===== config.mk =====
export PLATFORM = ihp-sg13g2
export DESIGN_NAME = dfi_lp_req_seq_flat
export DESIGN_NICKNAME = d
export VERILOG_FILES = /design/src/rtl/dfi_lp_pkg.sv /design/src/rtl/dfi_lp_req_seq_if.sv /design/src/rtl/dfi_lp_chan_fsm.sv /design/src/rtl/dfi_lp_req_seq.sv /design/src/flat_wrapper.sv
export SDC_FILE = /design/constraint.sdc
export NUM_CORES = 1
export LEC_CHECK = 0
export ABC_AREA = 1
export BUFFER_PORTS_ARGS = -buffer_cell sg13g2_buf_2
export CORE_MARGIN = 25
export CORE_UTILIZATION = 55
export CTS_BUF_LIST = sg13g2_buf_8 sg13g2_buf_16
export CTS_CLUSTER_DIAMETER = 40
export DETAILED_ROUTE_END_ITERATION = 6
export PLACE_DENSITY = 0.81
export SKIP_LAST_GASP = 1
export SYNTH_ARGS = -nofsm -noshare
export SYNTH_HDL_FRONTEND = slang
export SYNTH_HIERARCHICAL = 1
export SYNTH_SLANG_ARGS = --single-unit
export TNS_END_PERCENT = 5

===== constraint.sdc =====
create_clock -name clock -period 1.2 [get_ports clock]
set_input_delay 0.18 -clock clock [delete_from_list [all_inputs] [get_ports clock]]
set_output_delay 0.18 -clock clock [all_outputs]
set_load 0.02 [all_outputs]

===== src/rtl/dfi_lp_pkg.sv =====
// Shared types and defaults for the DFI low-power request sequencer.
//   lp_state_e : per-channel sequencer state
//   wakeup_t   : wakeup code at the default width
//   *_DFLT     : default parameter values used by the interface and top
package dfi_lp_pkg;

  localparam int unsigned WAKEUP_W_DFLT = 6;
  localparam int unsigned CNT_W_DFLT    = 5;
  localparam int unsigned TLP_RESP_DFLT = 7;
  localparam int unsigned TLP_EXIT_DFLT = 16;

  typedef enum logic [2:0] {
    IDLE   = 3'd0,
    REQ    = 3'd1,
    ACTIVE = 3'd2,
    EXIT   = 3'd3,
    HOLD   = 3'd4
  } lp_state_e;

  typedef logic [WAKEUP_W_DFLT-1:0] wakeup_t;

endpackage


===== src/rtl/dfi_lp_req_seq_if.sv =====
// Host/PHY-facing signal bundle of the DFI low-power request sequencer.
//   master : sequencer view (drives lp_*_req/wakeup and host status pulses)
//   slave  : host + PHY view (drives enables, wakeup codes, acks, init_start)
interface dfi_lp_req_seq_if #(
  parameter int unsigned WAKEUP_W = dfi_lp_pkg::WAKEUP_W_DFLT
);

  logic                init_start;

  logic                ctrl_en;
  logic [WAKEUP_W-1:0] ctrl_wakeup_in;
  logic                lp_ctrl_ack;
  logic                lp_ctrl_req;
  logic [WAKEUP_W-1:0] lp_ctrl_wakeup;
  logic                ctrl_active;
  logic                ctrl_timeout;
  logic                ctrl_err;

  logic                data_en;
  logic [WAKEUP_W-1:0] data_wakeup_in;
  logic                lp_data_ack;
  logic                lp_data_req;
  logic [WAKEUP_W-1:0] lp_data_wakeup;
  logic                data_active;
  logic                data_timeout;
  logic                data_err;

  modport master (
    input  init_start,
    input  ctrl_en, ctrl_wakeup_in, lp_ctrl_ack,
    output lp_ctrl_req, lp_ctrl_wakeup, ctrl_active, ctrl_timeout, ctrl_err,
    input  data_en, data_wakeup_in, lp_data_ack,
    output lp_data_req, lp_data_wakeup, data_active, data_timeout, data_err
  );

  modport slave (
    output init_start,
    output ctrl_en, ctrl_wakeup_in, lp_ctrl_ack,
    input  lp_ctrl_req, lp_ctrl_wakeup, ctrl_active, ctrl_timeout, ctrl_err,
    output data_en, data_wakeup_in, lp_data_ack,
    input  lp_data_req, lp_data_wakeup, data_active, data_timeout, data_err
  );

endinterface


===== src/rtl/dfi_lp_chan_fsm.sv =====
// One DFI low-power channel: request FSM, response/exit timeout counter,
// wakeup latch and status pulses. All outputs are registered; the top
// applies the init_start gating to req.
//   clock, reset : clock and async active-low reset
//   init_start   : DFI init in progress, cancels/inhibits requests
//   en           : host level request
//   wakeup_in    : host wakeup code, sampled on IDLE -> REQ
//   ack          : PHY acknowledge
//   req          : raw (ungated) request
//   wakeup       : latched wakeup code
//   active       : high while in ACTIVE
//   timeout      : one-cycle pulse on response or exit timeout
//   err          : one-cycle pulse per spurious ack cycle
module dfi_lp_chan_fsm
  import dfi_lp_pkg::*;
#(
  parameter int unsigned TLP_RESP = TLP_RESP_DFLT,
  parameter int unsigned TLP_EXIT = TLP_EXIT_DFLT,
  parameter int unsigned WAKEUP_W = WAKEUP_W_DFLT,
  // 2**CNT_W must exceed max(TLP_RESP, TLP_EXIT)
  parameter int unsigned CNT_W    = CNT_W_DFLT
) (
  input  logic                clock,
  input  logic                reset,
  input  logic                init_start,
  input  logic                en,
  input  logic [WAKEUP_W-1:0] wakeup_in,
  input  logic                ack,
  output logic                req,
  output logic [WAKEUP_W-1:0] wakeup,
  output logic                active,
  output logic                timeout,
  output logic                err
);

  // Counter values seen during the final allowed cycle of each wait
  localparam logic [CNT_W-1:0] RESP_LAST = CNT_W'(TLP_RESP - 1);
  localparam logic [CNT_W-1:0] EXIT_LAST = CNT_W'(TLP_EXIT - 1);
  localparam logic [CNT_W-1:0] CNT_MAX   = '1;

  lp_state_e           state, state_nx;
  logic [CNT_W-1:0]    cnt, cnt_nx, cnt_inc;
  logic                req_nx, active_nx, timeout_nx, err_nx;
  logic [WAKEUP_W-1:0] wakeup_nx;

  // Saturating increment
  assign cnt_inc = (cnt == CNT_MAX) ? cnt : cnt + CNT_W'(1);

  // State, counter and output registers
  always_ff @(posedge clock or negedge reset) begin
    if (!reset) begin
      state   <= IDLE;
      cnt     <= '0;
      req     <= 1'b0;
      wakeup  <= '0;
      active  <= 1'b0;
      timeout <= 1'b0;
      err     <= 1'b0;
    end else begin
      state   <= state_nx;
      cnt     <= cnt_nx;
      req     <= req_nx;
      wakeup  <= wakeup_nx;
      active  <= active_nx;
      timeout <= timeout_nx;
      err     <= err_nx;
    end
  end

  // Next-state, counter and output decode
  always_comb begin
    state_nx   = state;
    cnt_nx     = cnt;
    wakeup_nx  = wakeup;
    timeout_nx = 1'b0;
    err_nx     = 1'b0;
    req_nx     = 1'b0;
    active_nx  = 1'b0;

    case (state)
      IDLE: begin
        err_nx = ack;
        if (en && !init_start) begin
          state_nx  = REQ;
          wakeup_nx = wakeup_in;
        end
      end

      REQ: begin
        // Withdrawal and init cancel beat a same-cycle ack; ack beats timeout
        if (init_start || !en) begin
          state_nx = EXIT;
        end else if (ack) begin
          state_nx = ACTIVE;
        end else if (cnt == RESP_LAST) begin
          state_nx   = HOLD;
          timeout_nx = 1'b1;
        end else begin
          cnt_nx = cnt_inc;
        end
      end

      ACTIVE: begin
        if (init_start || !en) begin
          state_nx = EXIT;
        end
      end

      EXIT: begin
        if (!ack) begin
          state_nx = IDLE;
        end else if (cnt == EXIT_LAST) begin
          state_nx   = IDLE;
          timeout_nx = 1'b1;
        end else begin
          cnt_nx = cnt_inc;
        end
      end

      HOLD: begin
        // No retry after a response timeout until the host drops en
        err_nx = ack;
        if (!en) begin
          state_nx = IDLE;
        end
      end

      default: begin
        state_nx = IDLE;
      end
    endcase

    if (state_nx != state) begin
      cnt_nx = '0;
    end

    req_nx    = (state_nx == REQ) || (state_nx == ACTIVE);
    active_nx = (state_nx == ACTIVE);
  end

endmodule


===== src/rtl/dfi_lp_req_seq.sv =====
// MC-side DFI low-power request sequencer: two independent channels
// (ctrl, data) turning host level requests into lp_*_req/ack handshakes.
//   clock, reset : clock and async active-low reset
//   bus          : host/PHY signal bundle (master view)
// init_start gates both requests combinationally so req is never seen
// high together with init_start.
module dfi_lp_req_seq
  import dfi_lp_pkg::*;
#(
  parameter int unsigned TLP_RESP = TLP_RESP_DFLT,
  parameter int unsigned TLP_EXIT = TLP_EXIT_DFLT,
  parameter int unsigned WAKEUP_W = WAKEUP_W_DFLT,
  parameter int unsigned CNT_W    = CNT_W_DFLT
) (
  input  logic             clock,
  input  logic             reset,
  dfi_lp_req_seq_if.master bus
);

  logic ctrl_req;
  logic data_req;

  // Ctrl channel
  dfi_lp_chan_fsm #(
    .TLP_RESP (TLP_RESP),
    .TLP_EXIT (TLP_EXIT),
    .WAKEUP_W (WAKEUP_W),
    .CNT_W    (CNT_W)
  ) u_ctrl (
    .clock      (clock),
    .reset      (reset),
    .init_start (bus.init_start),
    .en         (bus.ctrl_en),
    .wakeup_in  (bus.ctrl_wakeup_in),
    .ack        (bus.lp_ctrl_ack),
    .req        (ctrl_req),
    .wakeup     (bus.lp_ctrl_wakeup),
    .active     (bus.ctrl_active),
    .timeout    (bus.ctrl_timeout),
    .err        (bus.ctrl_err)
  );

  // Data channel
  dfi_lp_chan_fsm #(
    .TLP_RESP (TLP_RESP),
    .TLP_EXIT (TLP_EXIT),
    .WAKEUP_W (WAKEUP_W),
    .CNT_W    (CNT_W)
  ) u_data (
    .clock      (clock),
    .reset      (reset),
    .init_start (bus.init_start),
    .en         (bus.data_en),
    .wakeup_in  (bus.data_wakeup_in),
    .ack        (bus.lp_data_ack),
    .req        (data_req),
    .wakeup     (bus.lp_data_wakeup),
    .active     (bus.data_active),
    .timeout    (bus.data_timeout),
    .err        (bus.data_err)
  );

  assign bus.lp_ctrl_req = ctrl_req & ~bus.init_start;
  assign bus.lp_data_req = data_req & ~bus.init_start;

endmodule


===== src/flat_wrapper.sv =====
// flat-port wrapper written by rule: the top's interface ports become plain ports
module dfi_lp_req_seq_flat import dfi_lp_pkg::*;
#(
  parameter int unsigned TLP_RESP = TLP_RESP_DFLT,
  parameter int unsigned TLP_EXIT = TLP_EXIT_DFLT,
  parameter int unsigned WAKEUP_W = WAKEUP_W_DFLT,
  parameter int unsigned CNT_W    = CNT_W_DFLT
)
  (clock, reset, bus_init_start, bus_ctrl_en, bus_ctrl_wakeup_in, bus_lp_ctrl_ack, bus_lp_ctrl_req, bus_lp_ctrl_wakeup, bus_ctrl_active, bus_ctrl_timeout, bus_ctrl_err, bus_data_en, bus_data_wakeup_in, bus_lp_data_ack, bus_lp_data_req, bus_lp_data_wakeup, bus_data_active, bus_data_timeout, bus_data_err);
  dfi_lp_req_seq_if #(.WAKEUP_W(WAKEUP_W)) bus_i ();
  input  logic clock;
  input  logic reset;
  input wire logic [$bits(bus_i.init_start)-1:0] bus_init_start;
  input wire logic [$bits(bus_i.ctrl_en)-1:0] bus_ctrl_en;
  input wire logic [$bits(bus_i.ctrl_wakeup_in)-1:0] bus_ctrl_wakeup_in;
  input wire logic [$bits(bus_i.lp_ctrl_ack)-1:0] bus_lp_ctrl_ack;
  output wire logic [$bits(bus_i.lp_ctrl_req)-1:0] bus_lp_ctrl_req;
  output wire logic [$bits(bus_i.lp_ctrl_wakeup)-1:0] bus_lp_ctrl_wakeup;
  output wire logic [$bits(bus_i.ctrl_active)-1:0] bus_ctrl_active;
  output wire logic [$bits(bus_i.ctrl_timeout)-1:0] bus_ctrl_timeout;
  output wire logic [$bits(bus_i.ctrl_err)-1:0] bus_ctrl_err;
  input wire logic [$bits(bus_i.data_en)-1:0] bus_data_en;
  input wire logic [$bits(bus_i.data_wakeup_in)-1:0] bus_data_wakeup_in;
  input wire logic [$bits(bus_i.lp_data_ack)-1:0] bus_lp_data_ack;
  output wire logic [$bits(bus_i.lp_data_req)-1:0] bus_lp_data_req;
  output wire logic [$bits(bus_i.lp_data_wakeup)-1:0] bus_lp_data_wakeup;
  output wire logic [$bits(bus_i.data_active)-1:0] bus_data_active;
  output wire logic [$bits(bus_i.data_timeout)-1:0] bus_data_timeout;
  output wire logic [$bits(bus_i.data_err)-1:0] bus_data_err;
  assign bus_i.init_start = bus_init_start;
  assign bus_i.ctrl_en = bus_ctrl_en;
  assign bus_i.ctrl_wakeup_in = bus_ctrl_wakeup_in;
  assign bus_i.lp_ctrl_ack = bus_lp_ctrl_ack;
  assign bus_lp_ctrl_req = bus_i.lp_ctrl_req;
  assign bus_lp_ctrl_wakeup = bus_i.lp_ctrl_wakeup;
  assign bus_ctrl_active = bus_i.ctrl_active;
  assign bus_ctrl_timeout = bus_i.ctrl_timeout;
  assign bus_ctrl_err = bus_i.ctrl_err;
  assign bus_i.data_en = bus_data_en;
  assign bus_i.data_wakeup_in = bus_data_wakeup_in;
  assign bus_i.lp_data_ack = bus_lp_data_ack;
  assign bus_lp_data_req = bus_i.lp_data_req;
  assign bus_lp_data_wakeup = bus_i.lp_data_wakeup;
  assign bus_data_active = bus_i.data_active;
  assign bus_data_timeout = bus_i.data_timeout;
  assign bus_data_err = bus_i.data_err;
  dfi_lp_req_seq #(.TLP_RESP(TLP_RESP), .TLP_EXIT(TLP_EXIT), .WAKEUP_W(WAKEUP_W), .CNT_W(CNT_W)) u_core (.clock(clock), .reset(reset), .bus(bus_i));
endmodule

* Word level (Yosys, flattened, before mapping) *
Index checks and enable logic that the tools add are counted.

word-level totals
  input port bits = 19
  word-level logic and storage cells = 116
  output and inout port bits = 20
  register bits = 36

operators by class
  bitwise operators = 3
  muxes and demuxes = 48
  equality and inequality tests = 30
  reductions and logical operators = 19
  add/subtract/negate cells = 2

operators with widths
  cell                                                              number
  5-bit 2-to-1 mux                                                  14
  3-bit 2-to-1 mux                                                  16
  3-bit inequality test (second input constant)                     10
  3-bit case mux with 5 select lines                                2
  5-bit case mux with 2 select lines                                2
  3-bit by 2-bit == test with 1-bit output (second input constant)  6
  3-bit by 1-bit == test with 1-bit output (second input constant)  4
  1-bit 2-to-1 mux                                                  12
  6-bit AND reduction                                               2
  5-bit by 1-bit adder with 5-bit output (second input constant)    2
  5-bit by 3-bit == test with 1-bit output (second input constant)  2
  5-bit by 4-bit == test with 1-bit output (second input constant)  2
  5-bit == test (second input constant)                             2
  3-bit == test (second input constant)                             2
  3-bit logical NOT                                                 2
  3-bit inequality test                                             2
  3-bit nonzero test                                                2
  1-bit logical OR                                                  4
  1-bit case mux with 2 select lines                                2
  2-bit AND reduction                                               2
  2-bit OR reduction                                                2
  1-bit logical NOT                                                 3
  1-bit bitwise AND                                                 2
  1-bit logical AND                                                 2
  1-bit inverter                                                    1

* Longest topological paths before layout *
  depth in word-level cells = 8
  gate-level depth with buffers = 8
  gate-level depth less buffers = 8

* Modules after synthesis *
Netlist, hierarchy kept.

modules (own cells, without submodules)
  module           area each (µm²)  cells an instance  seq. area each (µm²)  instances
  dfi_lp_chan_fsm  1616.6           96                 881.8                 2
  dfi_lp_req_seq   36.3             4                  0.0                   1

* Worst setup path after synthesis *
OpenSTA, ideal clock, no wires.

  kind = register to register
  start = register u_core.u_ctrl.state[1]
  end = register u_core.u_ctrl.req
  buffers on the path = 1
  required time = 1.077 ns
  arrival time = 0.734 ns
  setup time = 0.123 ns
  path slack = 0.343 ns
  period minus slack after synthesis = 0.857 ns
  cell stages (with the launch flop) = 8
  cell sequence = dfrbpq_1 -> nor2_2 -> nand3_1 -> buf_4 -> nand2_2 -> a21oi_1 -> nand2_2 -> xor2_1

between the ends
  elaborated cells between the ends (all ways) = 17
  those cells by class = 6 x eq/ne; 9 x mux; 2 x reduce/logical

RTL lines
  item                                                                                                         RTL line                source
  start, declared                                                                                              dfi_lp_chan_fsm.sv:41   lp_state_e state, state_nx;
  start signal, assigned                                                                                       dfi_lp_chan_fsm.sv:60   state <= state_nx;
  3-bit == test, or another cell as far along                                                                  dfi_lp_chan_fsm.sv:80   case (state)
  3-bit case mux with 5 select lines *                                                                         dfi_lp_chan_fsm.sv:80
  via u_core.u_ctrl.state_nx[0]                                                                                dfi_lp_chan_fsm.sv:41
  3-bit by 1-bit == test with 1-bit output / 3-bit by 2-bit == test with 1-bit output (equally long branches)  dfi_lp_chan_fsm.sv:137  req_nx = (state_nx == REQ) || (state_nx == ACTIVE);
  1-bit logical OR *                                                                                           dfi_lp_chan_fsm.sv:137
  via u_core.u_ctrl.req_nx                                                                                     dfi_lp_chan_fsm.sv:43   logic req_nx, active_nx, timeout_nx, err_nx;
  end signal, assigned                                                                                         dfi_lp_chan_fsm.sv:62   req <= req_nx;
  end, declared                                                                                                dfi_lp_chan_fsm.sv:29   output logic req,

Mark *: on every way through the listed nets, which the timed path passes. The rest lies on a longest branch.
A chain may end at the register's enable or synchronous reset.

* Worst setup path after layout *
  start = register u_core.u_data.state[1]
  end = register u_core.u_data.cnt[0]

between the ends
  cells in the longest elaborated chain, start to end = 7
  elaborated cells between the ends (all ways) = 24
  those cells by class = 10 x eq/ne; 11 x mux; 3 x reduce/logical

ends and longest elaborated chain
  item                                                                          RTL line                source
  start, declared                                                               dfi_lp_chan_fsm.sv:41
  start signal, assigned                                                        dfi_lp_chan_fsm.sv:60
  3-bit 2-to-1 mux                                                              dfi_lp_chan_fsm.sv:95   end else if (cnt == RESP_LAST) begin
  3-bit 2-to-1 mux                                                              dfi_lp_chan_fsm.sv:93   end else if (ack) begin
  3-bit 2-to-1 mux                                                              dfi_lp_chan_fsm.sv:91   if (init_start || !en) begin
  3-bit case mux with 5 select lines                                            dfi_lp_chan_fsm.sv:80
  3-bit inequality test                                                         dfi_lp_chan_fsm.sv:133  if (state_nx != state) begin
  3-bit inequality test (no line) / 3-bit nonzero test (equally long branches)  -
  6-bit AND reduction (no line)                                                 -
  end signal, assigned                                                          dfi_lp_chan_fsm.sv:61   cnt <= cnt_nx;
  end, declared                                                                 dfi_lp_chan_fsm.sv:42   logic [CNT_W-1:0] cnt, cnt_nx, cnt_inc;

Parallel ways exist; a longest one is shown, timed or not.

==> impl_metrics.yaml <==
setup_path:
  critPathArrivalTime_ns: 1.05
  cpPeakStageDelay_ns: 0.25
  r2r_end: "u_core/u_data/cnt[0]"
  reg2reg_from: "u_core/u_data/state[1]"
  required_ns: 1.23
  r2r_setup_slack_ns: 0.19
  cp_common_cell: "nand3_1"
  critPathLaunchType: "register"
  crit_fanout: 6
  crit_chain: "inv_1, nor3_1, a21oi_1, nand3_1, nand3_1, nor2_1"
  slowest_stage: "dfrbpq_1"
  end_kind: "register"
  crit_type: "register to register"
  reg2reg_depth: 6
synthesis:
  syn_area_um2: 3270
  synthMostInstantiatedCell: "dfrbpq_1"
  synth_top_area_share: 0.539
  ys_top_cells_by_count: "dfrbpq_1 (36), nand2_1 (24), nor2_1 (22), inv_1 (16), nand3_1 (16)"
  yosys-top-cells-area: "dfrbpq_1 (54%), mux2_1 (6.7%), nand2_1 (5.3%)"
  synth.avg_cell_area_um2: 16.7
  yosysSeqAreaShare: 0.539
  syn_nets: 215
  ys_types: 19
  ys_ff_latch: 36
  yosysTopAreaCell: "dfrbpq_1"
  yosys_warnings: 6
  synth_flop_cell: "dfrbpq_1"
  syn_inst: 196
power_and_ir_drop:
  power_density_nw_per_um2: 1160
  ir_drop_v: 0.00658
  power.leakage_nw: 145
layout:
  finalCoreUtilization: 0.673
  nNetsFinal: 271
  regArea_um2: 1760
  final_cells: 254
  antenna_cells: 0
  fin_area_um2: 3880
  syn2layout_area_growth_pct: 18.8
  multi_input_area_um2: 1320
  fillers: 279
  drive_gt1_frac: 0.303
grt:
  grt_overflow: 0
  antenna_found_initial: 0
  grt_pass1_vias: 1452
  grt_pass1_wl_um: 8850
  track_usage: 0.0506
  grt_max_degree: 9
clocking:
  clkSlewWorstSetupHoldPaths_ns: 0.03
  cts_htree_levels: 3
  clk_latency_ns: 0.17
  clkSinkCount: 36
  ctsRootBufferMaster: "buf_8"
  clock_path_buffers: 2
  cts_resized: 0
  cts_buffers: 9
  hold_buffers: 0
  cts_tree: "built"
  postCtsSetupRepairBufs: 0
route:
  ant_nets: 0
  drtPass1Iterations: 4
  wl_per_cell_um: 21.2
  drcViolationCount: 0
  vias: 1387
  vias_per_cell: 5.46
  finalWirelength_um: 5390
  drt_iter0_markers: 74
die:
  nWellTaps: 0
  core_area_um2: 5770
  die_w_um: 127
  start_util: 0.567
  num_rows: 20
  io-pin-count: 39
  die-height_um: 127
  die-area_um2: 16200
worst_hold_path:
  holdPathStages: 2
  holdCritPathClass: "input port to register"
  hp-start: "bus_ctrl_wakeup_in[4]"
  whs_endpoint: "u_core/u_ctrl/wakeup[4]"
flow_run:
  drv_cap: 0
placed_design:
  post_dp_cell_area_um2: 3650
  post-place-cells: 241
  portBuffers: 38
  dp_hpwl_um: 4290
  pre_cts_slack_ns: 0.174
  place.gp.congestion: 0.495
sta:
  fin_skew_ns: 0.00117
  grt_setup_unrepaired: "no"
  drv_fanout: 0
  fmax_mhz: 986
  setup-violations-final: 0
  finalSetupTns_ns: 0
  fin_crit_sh: 0.845
  worstMarginPinSlew_ns: 0.205
  relSlewSlack: 0.918
  final_max_slew_viol_count: 0
  setup_ws_ns: 0.186
  min_period_ns: 1.01
  timing_hold_violations_final: 0
run_status:
  status: "completed"
[metal layers]
metal	vias up	global-route usage	wire, um
Metal5	-	0	0
Metal4	0	0	91
Metal3	28	0.0781	2190
Metal2	580	0.130	3110
Metal1	779	-	-
[worst max-delay path by stage]
stage               slack (ns)  depth (start not counted)                      end                   start
detailed placement        0.17                          6     u_core/u_data/cnt[0]          bus_init_start
CTS                       0.18                          6     u_core/u_data/cnt[0]  u_core/u_data/state[1]
floorplan                 0.34                          7        u_core/u_ctrl/req  u_core/u_ctrl/state[1]
finish                    0.19                          6     u_core/u_data/cnt[0]  u_core/u_data/state[1]
global placement          0.22                          5  u_core/u_ctrl/wakeup[3]          bus_init_start
global route              0.06                          6     u_core/u_data/cnt[3]  u_core/u_data/state[1]
[stage by stage]
stage | power (W) | hold WS, ns
2_1_floorplan | 0.00325 | 0.277
3_3_place_gp | 0.00364 | 0.307
3_5_place_dp | 0.00367 | 0.311
4_1_cts | 0.00456 | 0.198
5_1_grt | 0.00479 | 0.194
6_report | 0.00452 | 0.206
[placed cells by master (no fill, tap or decap)]
| cell | synthesis | final |
|---|---|---|
| nand2_2 | 8 | 8 |
| nor3_2 | 4 | 4 |
| nor2_2 | 10 | 10 |
| nor2b_1 | 6 | 6 |
| buf_8 | 0 | 9 |
| inv_1 | 16 | 20 |
| nand2_1 | 24 | 24 |
| o21ai_1 | 4 | 4 |
| buf_1 | 0 | 9 |
| buf_2 | 0 | 38 |
| a21oi_1 | 12 | 12 |
| nand2b_1 | 8 | 8 |
| inv_4 | 2 | 2 |
| inv_2 | 6 | 6 |
| dfrbpq_1 | 36 | 36 |
| xor2_1 | 2 | 2 |
| nor3_1 | 4 | 4 |
| xnor2_1 | 2 | 2 |
| mux2_1 | 12 | 12 |
| nand3_1 | 16 | 16 |
| nor2_1 | 22 | 22 |
[cells by family (layout without fill, tap and decap cells)]
| group | count (synthesis) | in the layout | synth area share |
|---|---|---|---|
| AND/OR/NAND/NOR | 102 | 102 | 0.276 |
| flip-flops | 36 | 36 | 0.539 |
| buffers and inverters | 26 | 84 | 0.0555 |
| AO/OA/AOI/OAI | 16 | 16 | 0.0444 |
| multiplexers | 12 | 12 | 0.0666 |
| XOR/XNOR | 4 | 4 | 0.0178 |
[report_power, final]
| part | total, W | switching (W) | internal (W) |
|---|---|---|---|
| Clock | 0.000876 | 0.000316 | 0.000559 |
| Sequential | 0.00240 | 0.000187 | 0.00221 |
| Combinational | 0.00124 | 0.000703 | 0.000542 |
[worst max-delay path, delay by kind of cell (launching register included)]
kind | cells | cell delay, ns
flops | 1 | 0.25
buf+inv | 1 | 0.07
simple gates | 4 | 0.48
compound gates | 1 | 0.08
[state kept, by name, indices dropped and copies added, names as in the netlist]
signal and cells:
u_core/u_data/timeout 1, u_core/u_ctrl/wakeup 6, u_core/u_data/state 3, u_core/u_data/wakeup 6, u_core/u_ctrl/timeout 1, u_core/u_data/cnt 5, u_core/u_ctrl/cnt 5, u_core/u_data/req 1
u_core/u_ctrl/req 1, u_core/u_data/err 1, u_core/u_ctrl/active 1, u_core/u_ctrl/state 3, u_core/u_data/active 1, u_core/u_ctrl/err 1
[layout make-up]
type / count / share of cell area
clock buffer: 9 / 0.0546
sequential: 36 / 0.454
inverter: 24 / 0.0392
clock inverter: 4 / 0.00560
timing repair buffer: 47 / 0.106
multi-input combinational: 134 / 0.341
(Power assumes the default switching activity.)
